<file path="config.mk">
export PLATFORM = ihp-sg13g2
export DESIGN_NAME = arm_register_file_flat
export DESIGN_NICKNAME = d
export VERILOG_FILES = /design/src/rtl/arm_register_file_if.sv /design/src/rtl/arm_register_file.sv /design/src/flat_wrapper.sv
export SDC_FILE = /design/constraint.sdc
export NUM_CORES = 1
export LEC_CHECK = 0
export BUFFER_PORTS_ARGS = -buffer_cell sg13g2_buf_4
export CAP_MARGIN = 20
export CORE_AREA = 22 22 366 369
export DETAILED_ROUTE_END_ITERATION = 10
export DIE_AREA = 0 0 388 391
export MAX_ROUTING_LAYER = Metal4
export PLACE_DENSITY_LB_ADDON = 0.1
export SLEW_MARGIN = 20
export SYNTH_ARGS = -nofsm -noshare
export SYNTH_HDL_FRONTEND = slang
export SYNTH_SLANG_ARGS = --single-unit
</file>
<file path="constraint.sdc">
create_clock -name Clk -period 19.35 [get_ports Clk]
set_clock_uncertainty 0.15 [all_clocks]
set_input_delay 1.935 -clock Clk [delete_from_list [all_inputs] [get_ports Clk]]
set_output_delay 1.935 -clock Clk [all_outputs]
set_load 0.005 [all_outputs]
</file>
<file path="src/rtl/arm_register_file_if.sv">
// Writeback, PC-update and read-port signals between the pipeline and the ARM register file.
// Valid/ready is not used: every input is sampled on each rising edge and the driver holds it stable across it.
interface arm_register_file_if;
    logic        RW;
    logic [3:0]  RD;
    logic [31:0] PW;
    logic [3:0]  RA;
    logic [3:0]  RB;
    logic [3:0]  RC;
    logic        PC_Ld;
    logic [31:0] PC_in;
    logic [31:0] PA;
    logic [31:0] PB;
    logic [31:0] PD;
    logic [31:0] PC_out;

    modport master (
        output RW, RD, PW, RA, RB, RC, PC_Ld, PC_in,
        input  PA, PB, PD, PC_out
    );

    modport slave (
        input  RW, RD, PW, RA, RB, RC, PC_Ld, PC_in,
        output PA, PB, PD, PC_out
    );
endinterface

</file>
<file path="src/rtl/arm_register_file.sv">
// Sixteen 32-bit architectural registers with R15 as PC: three combinational read ports,
// one writeback port and a dedicated PC load path. No write-to-read bypass.
module arm_register_file #(
    parameter logic [31:0] PC_RESET       = 32'd0,
    parameter logic [31:0] PC_READ_OFFSET = 32'd8
) (
    input logic               Clk,
    input logic               Reset,
    arm_register_file_if.slave rf
);
    logic [31:0] regs_q [0:15];
    logic [31:0] regs_d [0:15];

    // PC load first, then the writeback port, so RW to R15 overrides PC_Ld.
    always_comb begin
        for (int i = 0; i < 16; i++) begin
            regs_d[i] = regs_q[i];
        end
        if (rf.PC_Ld) begin
            regs_d[15] = rf.PC_in;
        end
        if (rf.RW) begin
            regs_d[rf.RD] = rf.PW;
        end
    end

    always_ff @(posedge Clk or posedge Reset) begin
        if (Reset) begin
            for (int i = 0; i < 15; i++) begin
                regs_q[i] <= 32'd0;
            end
            regs_q[15] <= PC_RESET;
        end else begin
            for (int i = 0; i < 16; i++) begin
                regs_q[i] <= regs_d[i];
            end
        end
    end

    // Reads of R15 see the pipelined PC+8 value; the sum wraps silently.
    function automatic logic [31:0] read_port(input logic [3:0] addr);
        if (addr == 4'd15) begin
            return regs_q[15] + PC_READ_OFFSET;
        end
        return regs_q[addr];
    endfunction

    assign rf.PA     = read_port(rf.RA);
    assign rf.PB     = read_port(rf.RB);
    assign rf.PD     = read_port(rf.RC);
    assign rf.PC_out = regs_q[15];
endmodule

</file>
<file path="src/flat_wrapper.sv">
// flat-port wrapper written by rule: the top's interface ports become plain ports
module arm_register_file_flat 
#(
    parameter logic [31:0] PC_RESET       = 32'd0,
    parameter logic [31:0] PC_READ_OFFSET = 32'd8
)
  (Clk, Reset, rf_RW, rf_RD, rf_PW, rf_RA, rf_RB, rf_RC, rf_PC_Ld, rf_PC_in, rf_PA, rf_PB, rf_PD, rf_PC_out);
  arm_register_file_if rf_i ();
  input logic Clk;
  input logic Reset;
  input wire logic [$bits(rf_i.RW)-1:0] rf_RW;
  input wire logic [$bits(rf_i.RD)-1:0] rf_RD;
  input wire logic [$bits(rf_i.PW)-1:0] rf_PW;
  input wire logic [$bits(rf_i.RA)-1:0] rf_RA;
  input wire logic [$bits(rf_i.RB)-1:0] rf_RB;
  input wire logic [$bits(rf_i.RC)-1:0] rf_RC;
  input wire logic [$bits(rf_i.PC_Ld)-1:0] rf_PC_Ld;
  input wire logic [$bits(rf_i.PC_in)-1:0] rf_PC_in;
  output wire logic [$bits(rf_i.PA)-1:0] rf_PA;
  output wire logic [$bits(rf_i.PB)-1:0] rf_PB;
  output wire logic [$bits(rf_i.PD)-1:0] rf_PD;
  output wire logic [$bits(rf_i.PC_out)-1:0] rf_PC_out;
  assign rf_i.RW = rf_RW;
  assign rf_i.RD = rf_RD;
  assign rf_i.PW = rf_PW;
  assign rf_i.RA = rf_RA;
  assign rf_i.RB = rf_RB;
  assign rf_i.RC = rf_RC;
  assign rf_i.PC_Ld = rf_PC_Ld;
  assign rf_i.PC_in = rf_PC_in;
  assign rf_PA = rf_i.PA;
  assign rf_PB = rf_i.PB;
  assign rf_PD = rf_i.PD;
  assign rf_PC_out = rf_i.PC_out;
  arm_register_file #(.PC_RESET(PC_RESET), .PC_READ_OFFSET(PC_READ_OFFSET)) u_core (.Clk(Clk), .Reset(Reset), .rf(rf_i));
endmodule
</file>
---- Yosys cells after proc, flatten, opt, wreduce, memory -nomap -nowiden ----
Cells that the tools add are included.
word-level totals
  flip-flop bits (word level) ............. 512
  word-level logic and storage cells ...... 53
cells by class
  add/subtract/negate cells ............... 1
  $lt $le $gt $ge ......................... 5
  equal/unequal tests ..................... 3
  mux-type cells .......................... 23
  bitwise operators ....................... 4
  reduce and logical (&&, ||, !) cells .... 1
operator list
  cell                     count
  $bwmux W512              1
  $mux W32                 15
  $bmux W32 S4             3
  $demux W32 S4            1
  $add A32 B4 Y32 const B  1
  $ge A5 B5 Y1 const B     4
  $not A4 Y5               4
  $eq A4 B4 Y1 const B     3
  $lt A5 B1 Y1 const B     1
  $mux W1                  3
  $logic_and A1 B1 Y1      1

---- Logic depth before layout (Yosys ltp) ----
Gate-level depths: netlist of the first run.
  depth in word-level cells ............... 7
  depth in mapped cells ................... 9

---- Worst setup path before layout of the first run ----
OpenSTA, ideal clock, no wires.
  path type ............................... input-to-output
  start point ............................. in rf_RB[0]
  end point ............................... out rf_PB[10]
  arrival time ............................ 2910 ps
  path slack .............................. 14355 ps
  stages .................................. 6
  buffers on the path ..................... 3
  cells stage by stage .................... buf_2 > buf_2 > buf_2 > mux4_1 > a221oi_1 > a21oi_1
between the ends
  word-level cells in the longest chain between the ends .. 5
  elaborated cells between the ends (all ways) .. 7
  those cells by class .................... 1 x eq/ne; 5 x mux; 1 x bitwise
ends and longest elaborated chain
  what                                          RTL line                 RTL
  start: declaration                            flat_wrapper.sv:15       input wire logic [$bits(rf_i.RB)-1:0] rf_RB;
  $not A4 Y5 (not written as such)              arm_register_file.sv:45  return regs_q[addr];
  $bmux W32 S4                                  arm_register_file.sv:45
  $mux W32 (not written as such) (2 in series)  arm_register_file.sv:45
  $mux W32 *                                    arm_register_file.sv:45
  end: declaration                              flat_wrapper.sv:20       output wire logic [$bits(rf_i.PB)-1:0] rf_PB;
Mark *: on every way between the ends. The rest lies on a longest branch, timed or not. The select of a mux whose other input is x is not followed.

---- Final worst setup path of the first run ----
  start point ............................. in rf_RA[2]
  end point ............................... out rf_PA[4]
between the ends
  word-level cells in the longest chain between the ends .. 5
  elaborated cells between the ends (all ways) .. 7
  those cells by class .................... 1 x eq/ne; 5 x mux; 1 x bitwise
ends and longest elaborated chain
  what                                          RTL line                 RTL
  start: declaration                            flat_wrapper.sv:14       input wire logic [$bits(rf_i.RA)-1:0] rf_RA;
  $not A4 Y5 (not written as such)              arm_register_file.sv:45
  $bmux W32 S4                                  arm_register_file.sv:45
  $mux W32 (not written as such) (2 in series)  arm_register_file.sv:45
  $mux W32 *                                    arm_register_file.sv:45
  end: declaration                              flat_wrapper.sv:19       output wire logic [$bits(rf_i.PA)-1:0] rf_PA;
Marked as above.

==> impl_metrics.toml, run 1 <==
[power]
power_density_nw_per_um2 = 53.0
vdd_drop_max_mv = 0.975
power_leakage_uw = 3.77

[route]
via_per_inst = 8.02
ant_nets = 0
drc = 0
drt-pass1-iter-count = 5
vias = 25400
finalWirelength_mm = 164
drt-wirelength-per-cell_um = 51.9
drt_iter0_markers = 1883

[setup_path]
cpLargestDelayFamily = "buffers and inverters"
startpoint_type = "input pin"
arrival_ns = 4.59
worstSetupEndpointType = "output port"
slowest_stage = "buf_1"
reg2reg_from = "u_core.rf.PC_out[15]"
cp_max_fo = 8
startpoint = "rf_RA[2]"
critical_path_class = "input pin to output port"
cp_num_buf_inv = 9
required_ns = 17.27
max_stage_delay_ns = 0.32
crit_path_cell_trace = "buf_4, buf_1, buf_1, buf_1, buf_1, buf_1, buf_1, buf_1, mux4_1, mux2_1, mux2_1, buf_4"
cpMostUsedCell = "buf_1"

[clock_tree]
cts_root_buffer = "buf_16"
postCtsSetupRepairBufs = 0
tritoncts = "done"
clock_latency_ns = 0.33
clk_path_buf_depth = 3
cts.sinks = 512
clk_pin_slew_ns = 0.03
hold_buffers = 0
cts-buffers-inserted = 81
htreeDepth = 4
post_cts_resized = 0

[die]
start_util = 0.497
die_h_um = 391
fp.dieArea_um2 = 152000
coreArea_um2 = 118000
taps = 0
die_w_um = 388
ios = 212
rows = 91

[final_layout]
instances_no_fill = 3162
diodes = 0
fill_cells = 5956
layout-drive-gt1-share = 0.0939
final_cell_mix = "mux2_1, dfrbpq_1, buf_1"
nNetsFinal = 3248
area_growth_syn_to_layout_pct = 11.9
layout_commonest_cell = "mux2_1"

[global_routing]
grt_use_metal4 = 0.00378
grt_pass1_wl_mm = 232
grt_antenna_before_repair = 0
grt-busiest-layer = "Metal2"
grt_max_degree = 17
grt_util_metal2 = 0.311
track_usage = 0.190
metal3_usage = 0.242
overflow = 0
grt_pass1_vias = 25700

[timing]
rsz0062_at_grt = "false"
setup_tns_ns = 0
setup_viol = 0
drv_fanout = 1
fin_crit_sh = 0.345
min_period_ns = 6.67
fmax_ghz = 0.150
relSlewSlack = 0.659
finalMaxSlewViolations = 0
hold_violations = 0
final.setup.worst_slack_ns = 12.68
timing_worst_slew_pin_value_ns = 0.854

[place]
dp_hpwl_mm = 127
io_buffer_count = 211
gp_congestion = 0.656
place_inst = 3081
place_ws_ns = 12.72

[yosys]
ys.flop_type = "dfrbpq_1"
synth.avg_cell_area_um2 = 21.2
syn_area_um2 = 58800
synth_fp_nets = 2864
synth.distinct_cells = 31
syn_inst = 2780
ys_warn_count = 1
ys_ff_latch = 512
synth-seq-area-share = 0.427

[status]
violations = "fanout limit"
status = "finished, violations left"

[min_path]
hp-start = "u_core.regs_q[42]"
hold_path.class = "register to register"

[run]
maxCapViolations = 0
-- through the flow --
| step | total power (uW) | hold slack [ns] | utilization | area, um2 |
|---|---|---|---|---|
| final | 3490 | 0.180 | 0.557 | 65800 |
| after floorplan | 2350 | 0.145 | - | 58800 |
| after global placement | 2520 | 0.165 | 0.526 | 62100 |
| after global routing | 3580 | 0.198 | 0.557 | 65800 |
| after CTS | 3470 | 0.175 | 0.557 | 65800 |
| after detailed placement | 2540 | 0.166 | 0.526 | 62100 |
-- cell type report --
type	instances	area (um2)	area share
clock buffer	81	3670	0.0558
inverter	52	283	0.00430
multi-input combinational	1852	30400	0.462
sequential	512	25100	0.381
timing repair buffer	665	6360	0.0966
-- where the power goes --
group | internal [uW] | switching [uW]
registers | 1730 | 166
clock network | 608 | 332
logic | 385 | 258
total | 2730 | 756
-- cells by family after synthesis --
family	Yosys count	share of synthesized area
muxes	833	0.352
DFF	512	0.427
and+or+nand+nor	506	0.0724
AOI/OAI and AO/OA	483	0.0851
buffers and inverters	416	0.0561
xor gates and xnor gates	30	0.00741
-- tightest hold or removal path, stage by stage (launching register included) --
cell and delay, ns:
dfrbpq_1 0.18, inv_1 0.05, o21ai_1 0.06
-- state kept, by name, indices dropped and copies added, names as in the netlist --
| register | count |
|---|---|
| u_core.rf.PC_out | 32 |
| u_core.regs_q | 480 |
-- worst paths after layout --
check,endpoint,slack [ns],depth (start not counted)
min in group asynchronous,u_core.regs_q[489],1.71,2
worst min register to register,u_core.regs_q[42],0.18,2
worst max-delay path,rf_PA[4],12.68,12
worst max register to register,u_core.rf.PC_out[15],18.45,3
max in group asynchronous,u_core.regs_q[346],14.60,13
worst min-delay path,u_core.regs_q[42],0.18,2
-- routing by layer --
metal | share of wire | up-vias | wire length, um
Metal1 | - | 11800 | -
Metal3 | 0.49 | 1026 | 80500
Metal5 | 0 | - | 0
Metal4 | 0.044 | 0 | 7220
Metal2 | 0.47 | 12600 | 76300
-- synthesized netlist by cell type, types with 7 or more instances --
cell / n / share of area
mux2_1: 552 / 0.17
dfrbpq_1: 512 / 0.43
mux4_1: 281 / 0.18
buf_1: 229 / 0.028
o21ai_1: 204 / 0.031
a21oi_1: 138 / 0.021
nor2_1: 127 / 0.016
nand2_1: 125 / 0.015
buf_2: 122 / 0.019
nand2b_1: 101 / 0.016
a221oi_1: 97 / 0.024
nor2b_1: 67 / 0.010
inv_1: 52 / 0.0048
a22oi_1: 37 / 0.0068
xnor2_1: 22 / 0.0054
nand3_1: 20 / 0.0031
nor3_1: 18 / 0.0028
and2_1: 16 / 0.0025
nand4_1: 11 / 0.0020
buf_4: 9 / 0.0022
and3_1: 8 / 0.0017
xor2_1: 8 / 0.0020
a21o_1: 7 / 0.0015
(Power assumes the default switching activity.)
==> run 2: changes to the inputs <==
==> constraint.sdc (replaced) <==
create_clock -name Clk -period 6.9 [get_ports Clk]
set_clock_uncertainty 0.15 [all_clocks]
set_input_delay 0.69 -clock Clk [delete_from_list [all_inputs] [get_ports Clk]]
set_output_delay 0.69 -clock Clk [all_outputs]
set_load 0.005 [all_outputs]
==> impl_metrics.toml, run 2 (synthesis gave the netlist of run 1 again) <==
[place]
dp_hpwl_mm = 127
io_buffer_count = 211
place_ws_ns = 2.85
gp_congestion = 0.669

[setup_path]
max_stage_delay_ns = 0.99
required_ns = 6.06
slowest_stage = "nor3_1"
crit_path_cell_trace = "buf_4, nand2_1, nor3_1, buf_1, buf_1, a21oi_1, buf_4"
startpoint_type = "input pin"
arrival_ns = 3.24
reg2reg_depth = 4
worstSetupEndpointType = "output port"
critical_path_class = "input pin to output port"
cp_max_fo = 8

[timing]
finalMaxSlewViolations = 0
fin_crit_sh = 0.591
relSlewSlack = 0.561
fmax_ghz = 0.245
min_period_ns = 4.08
drv_fanout = 1
setup_tns_ns = 0
rsz0062_at_grt = "false"
hold_violations = 0
timing_worst_slew_pin_value_ns = 1.10
setup_viol = 0
final.setup.worst_slack_ns = 2.82

[clock_tree]
tritoncts = "done"
cts.sinks = 512
clk_path_buf_depth = 3
postCtsSetupRepairBufs = 0
hold_buffers = 0
clock_latency_ns = 0.33
htreeDepth = 4
cts-buffers-inserted = 81
clk_pin_slew_ns = 0.02
cts_root_buffer = "buf_16"
post_cts_resized = 0

[global_routing]
grt_pass1_vias = 25900
grt_pass1_wl_mm = 232
track_usage = 0.189
grt_max_degree = 17
grt_antenna_before_repair = 0
overflow = 0

[die]
ios = 212
coreArea_um2 = 118000
rows = 91
die_w_um = 388
die_h_um = 391
start_util = 0.497
fp.dieArea_um2 = 152000
taps = 0

[power]
cell_internal_pwr_uw = 7640
power_leakage_uw = 3.77
switching_power_uw = 2120
vdd_drop_max_mv = 3.45
clockPowerShare = 0.271
netSwitchingFraction = 0.217
power_density_nw_per_um2 = 148
comb_power_share = 0.184
pwr-share-seq = 0.545

[final_layout]
diodes = 0
top_register = "u_core.regs_q"
area_growth_syn_to_layout_pct = 11.9
nNetsFinal = 3248
layout-drive-gt1-share = 0.0946
layout_commonest_cell = "mux2_1"
final_cell_mix = "mux2_1, dfrbpq_1, buf_1"
fill_cells = 5967
largest_register_ff_count = 480

[route]
via_per_inst = 7.94
drt-wirelength-per-cell_um = 51.4
drt_iter0_markers = 1746
metal3_wirelength_mm = 80.5
wl_metal2_mm = 75.8
drt-pass1-iter-count = 5
drc = 0
wl_metal4_mm = 6.34
finalWirelength_mm = 163
ant_nets = 0
vias = 25100

[min_path]
hold_depth = 2
hold_path.class = "register to register"

[status]
violations = "fanout limit"
status = "finished, violations left"

[run]
maxCapViolations = 0
## run 2: cell count changes in the layout (fill, tap and decap cells not counted)
cell / delta
buf_1: -1
buf_2: +1
inv_1: -1
inv_2: +1
## run 2: cell type report
| type | instances | area [um2] | share of cell area |
|---|---|---|---|
| sequential | 512 | 25100 | 0.381 |
| clock buffer | 81 | 3670 | 0.0558 |
| multi-input combinational | 1852 | 30400 | 0.462 |
| inverter | 52 | 285 | 0.00433 |
| timing repair buffer | 665 | 6360 | 0.0966 |
## run 2: worst max-delay path: cells and delay by family
family | cells | cell delay (ns)
AOI/OAI and AO/OA | 1 | 0.26
buffers and inverters | 4 | 0.91
and+or+nand+nor | 2 | 1.36
## run 2: path summary, 6_finish.rpt
path / slack, ns / to / start
setup / recovery: 2.82 / rf_PD[20] / rf_RC[3]
hold / removal: 0.17 / u_core.regs_q[40] / u_core.regs_q[40]
setup reg to reg: 5.95 / u_core.rf.PC_out[14] / u_core.rf.PC_out[14]
hold reg to reg: 0.17 / u_core.regs_q[40] / u_core.regs_q[40]
max in group asynchronous: 4.29 / u_core.regs_q[157] / Reset
min in group asynchronous: 0.51 / u_core.regs_q[169] / Reset
## run 2: power by group through the flow
stage | registers, uW | clock network (uW) | logic (uW)
floorplan | 5220 | 0 | 1290
global placement | 5310 | 0 | 1760
detailed placement | 5340 | 0 | 1780
CTS | 5310 | 2640 | 1790
global route | 5380 | 2740 | 1920
finish | 5330 | 2650 | 1800
## run 2: metal layers
layer,vias up,part of all wire,GRT usage
Metal4,0,0.039,0.00322
Metal1,11800,-,-
Metal3,903,0.50,0.243
Metal5,-,0,-
Metal2,12400,0.47,0.307
## run 2: metrics by stage
stage | hold slack (ns) | cells | utilization | instance area (um2) | total power (uW)
after floorplan | 0.145 | 2780 | - | 58800 | 6510
after global placement | 0.166 | 3081 | 0.526 | 62100 | 7070
after CTS | 0.175 | 3162 | 0.557 | 65800 | 9730
final | 0.172 | 3162 | 0.557 | 65800 | 9770
after global routing | 0.188 | 3162 | 0.557 | 65800 | 10000
after detailed placement | 0.170 | 3081 | 0.526 | 62100 | 7110
==> run 3: changes to the inputs <==
==> constraint.sdc (replaced) <==
create_clock -name Clk -period 3.45 [get_ports Clk]
set_clock_uncertainty 0.15 [all_clocks]
set_input_delay 0.345 -clock Clk [delete_from_list [all_inputs] [get_ports Clk]]
set_output_delay 0.345 -clock Clk [all_outputs]
set_load 0.005 [all_outputs]
==> impl_metrics.toml, run 3 (synthesis gave the netlist of run 1 again) <==
[setup_path]
max_stage_delay_ns = 0.54
worstSetupEndpointType = "output port"
arrival_ns = 2.66
crit_path_cell_trace = "buf_1, and4_1, nand4_1, nor4_1, xnor2_1, a221oi_1, buf_4"
cp_max_fo = 8
startpoint_type = "register"
critical_path_class = "register to output port"
required_ns = 2.95
slowest_stage = "nand4_1"

[final_layout]
final_cell_mix = "mux2_1, dfrbpq_1, buf_1"
top_register = "u_core.regs_q"
area_growth_syn_to_layout_pct = 13.4
largest_register_ff_count = 480
instances_no_fill = 3220
layout_commonest_cell = "mux2_1"
fill_cells = 5933
diodes = 0
layout-drive-gt1-share = 0.110
nNetsFinal = 3306

[route]
drt-pass1-iter-count = 7
vias = 25400
ant_nets = 0
drt-wirelength-per-cell_um = 51.7
drc = 0
via_per_inst = 7.88
drt_iter0_markers = 1806
finalWirelength_mm = 167

[timing]
min_period_ns = 3.16
fmax_ghz = 0.317
finalMaxSlewViolations = 0
setup_viol = 0
timing_worst_slew_pin_value_ns = 1.07
hold_violations = 0
fin_crit_sh = 0.916
drv_fanout = 1
holdWs_ns = 0.0712
rsz0062_at_grt = "false"
relSlewSlack = 0.574
setup_tns_ns = 0

[status]
violations = "fanout limit"
status = "finished, violations left"

[die]
rows = 91
die_h_um = 391
fp.dieArea_um2 = 152000
coreArea_um2 = 118000
start_util = 0.497
ios = 212
die_w_um = 388
taps = 0

[place]
io_buffer_count = 211
gp_congestion = 0.660
dp_hpwl_mm = 129
place_inst = 3113

[clock_tree]
htreeDepth = 4
clk_pin_slew_ns = 0.03
cts.sinks = 512
post_cts_resized = 0
cts-buffers-inserted = 81
clk_path_buf_depth = 3
clock_latency_ns = 0.33
postCtsSetupRepairBufs = 0
cts_root_buffer = "buf_16"
tritoncts = "done"

[global_routing]
track_usage = 0.193
grt_max_degree = 17
overflow = 0
grt_pass1_wl_mm = 237
grt_pass1_vias = 26200
grt_antenna_before_repair = 0

[power]
cell_internal_pwr_uw = 15300
comb_power_share = 0.187
power_leakage_uw = 3.74
finalPower_uw = 19600
power_density_nw_per_um2 = 294
pwr-share-seq = 0.543
switching_power_uw = 4250
vdd_drop_max_mv = 7.88
netSwitchingFraction = 0.217
clockPowerShare = 0.270

[min_path]
hold_path.class = "input pin to register"

[run]
maxCapViolations = 0
run 3: cell count changes in the layout (fill, tap and decap cells not counted):
| cell | delta |
|---|---|
| buf_1 | -24 |
| buf_2 | +45 |
| buf_4 | +9 |
| buf_8 | +2 |
| dlygate4sd3_1 | +26 |
| inv_2 | -1 |
| inv_4 | +1 |
run 3: layout make-up:
| type | count | area [um2] | share of cell area |
|---|---|---|---|
| Clock buffer | 81 | 3670 | 0.0551 |
| Timing Repair Buffer | 723 | 7200 | 0.108 |
| Sequential cell | 512 | 25100 | 0.376 |
| Multi-Input combinational cell | 1852 | 30400 | 0.456 |
| Inverter | 52 | 288 | 0.00433 |
run 3: what timing repair did:
action	4_1_cts	5_1_grt
hold endpoints to repair	23	4
hold buffers	22	4
endpoints found under the setup margin	0	0
run 3: per-layer routing:
layer,wire length [um],vias to the layer above,global-route usage
Metal1,-,11900,-
Metal2,79000,12700,0.317
Metal3,81600,736,0.248
Metal4,5920,0,0.00234
Metal5,0,-,-
run 3: per-stage QoR:
stage	setup slack [ns]	util	cell area, um2
after floorplan	0.551	-	58800
after global placement	0.844	0.529	62600
after detailed placement	0.775	0.529	62600
after CTS	0.337	0.563	66600
after global routing	0.207	0.564	66700
final	0.291	0.564	66700
run 3: worst max-delay path, delay by kind of cell, from the launching register on:
kind,cells,cell delay (ns)
AO/OA/AOI/OAI,1,0.22
XOR/XNOR,1,0.50
buffers and inverters,2,0.32
flip-flops,1,0.20
AND/OR/NAND/NOR,3,1.09
run 3: power by group through the flow:
stage               sequential (uW)  clock (uW)  combinational (uW)
CTS                           10600        5270                3630
global placement              10600           0                3560
floorplan                     10400           0                2580
global route                  10700        5490                3900
detailed placement            10600           0                3590
finish                        10600        5280                3660
run 3: final timing paths:
path,to,depth (start not counted),start,slack (ns)
setup / recovery,rf_PB[17],7,u_core.rf.PC_out[3],0.29
hold / removal,u_core.rf.PC_out[30],3,rf_PC_in[30],0.07
setup reg to reg,u_core.rf.PC_out[7],4,u_core.rf.PC_out[7],2.21
hold reg to reg,u_core.regs_q[40],2,u_core.regs_q[40],0.18
max in group asynchronous,u_core.regs_q[410],6,Reset,1.95
min in group asynchronous,u_core.regs_q[137],3,Reset,0.26
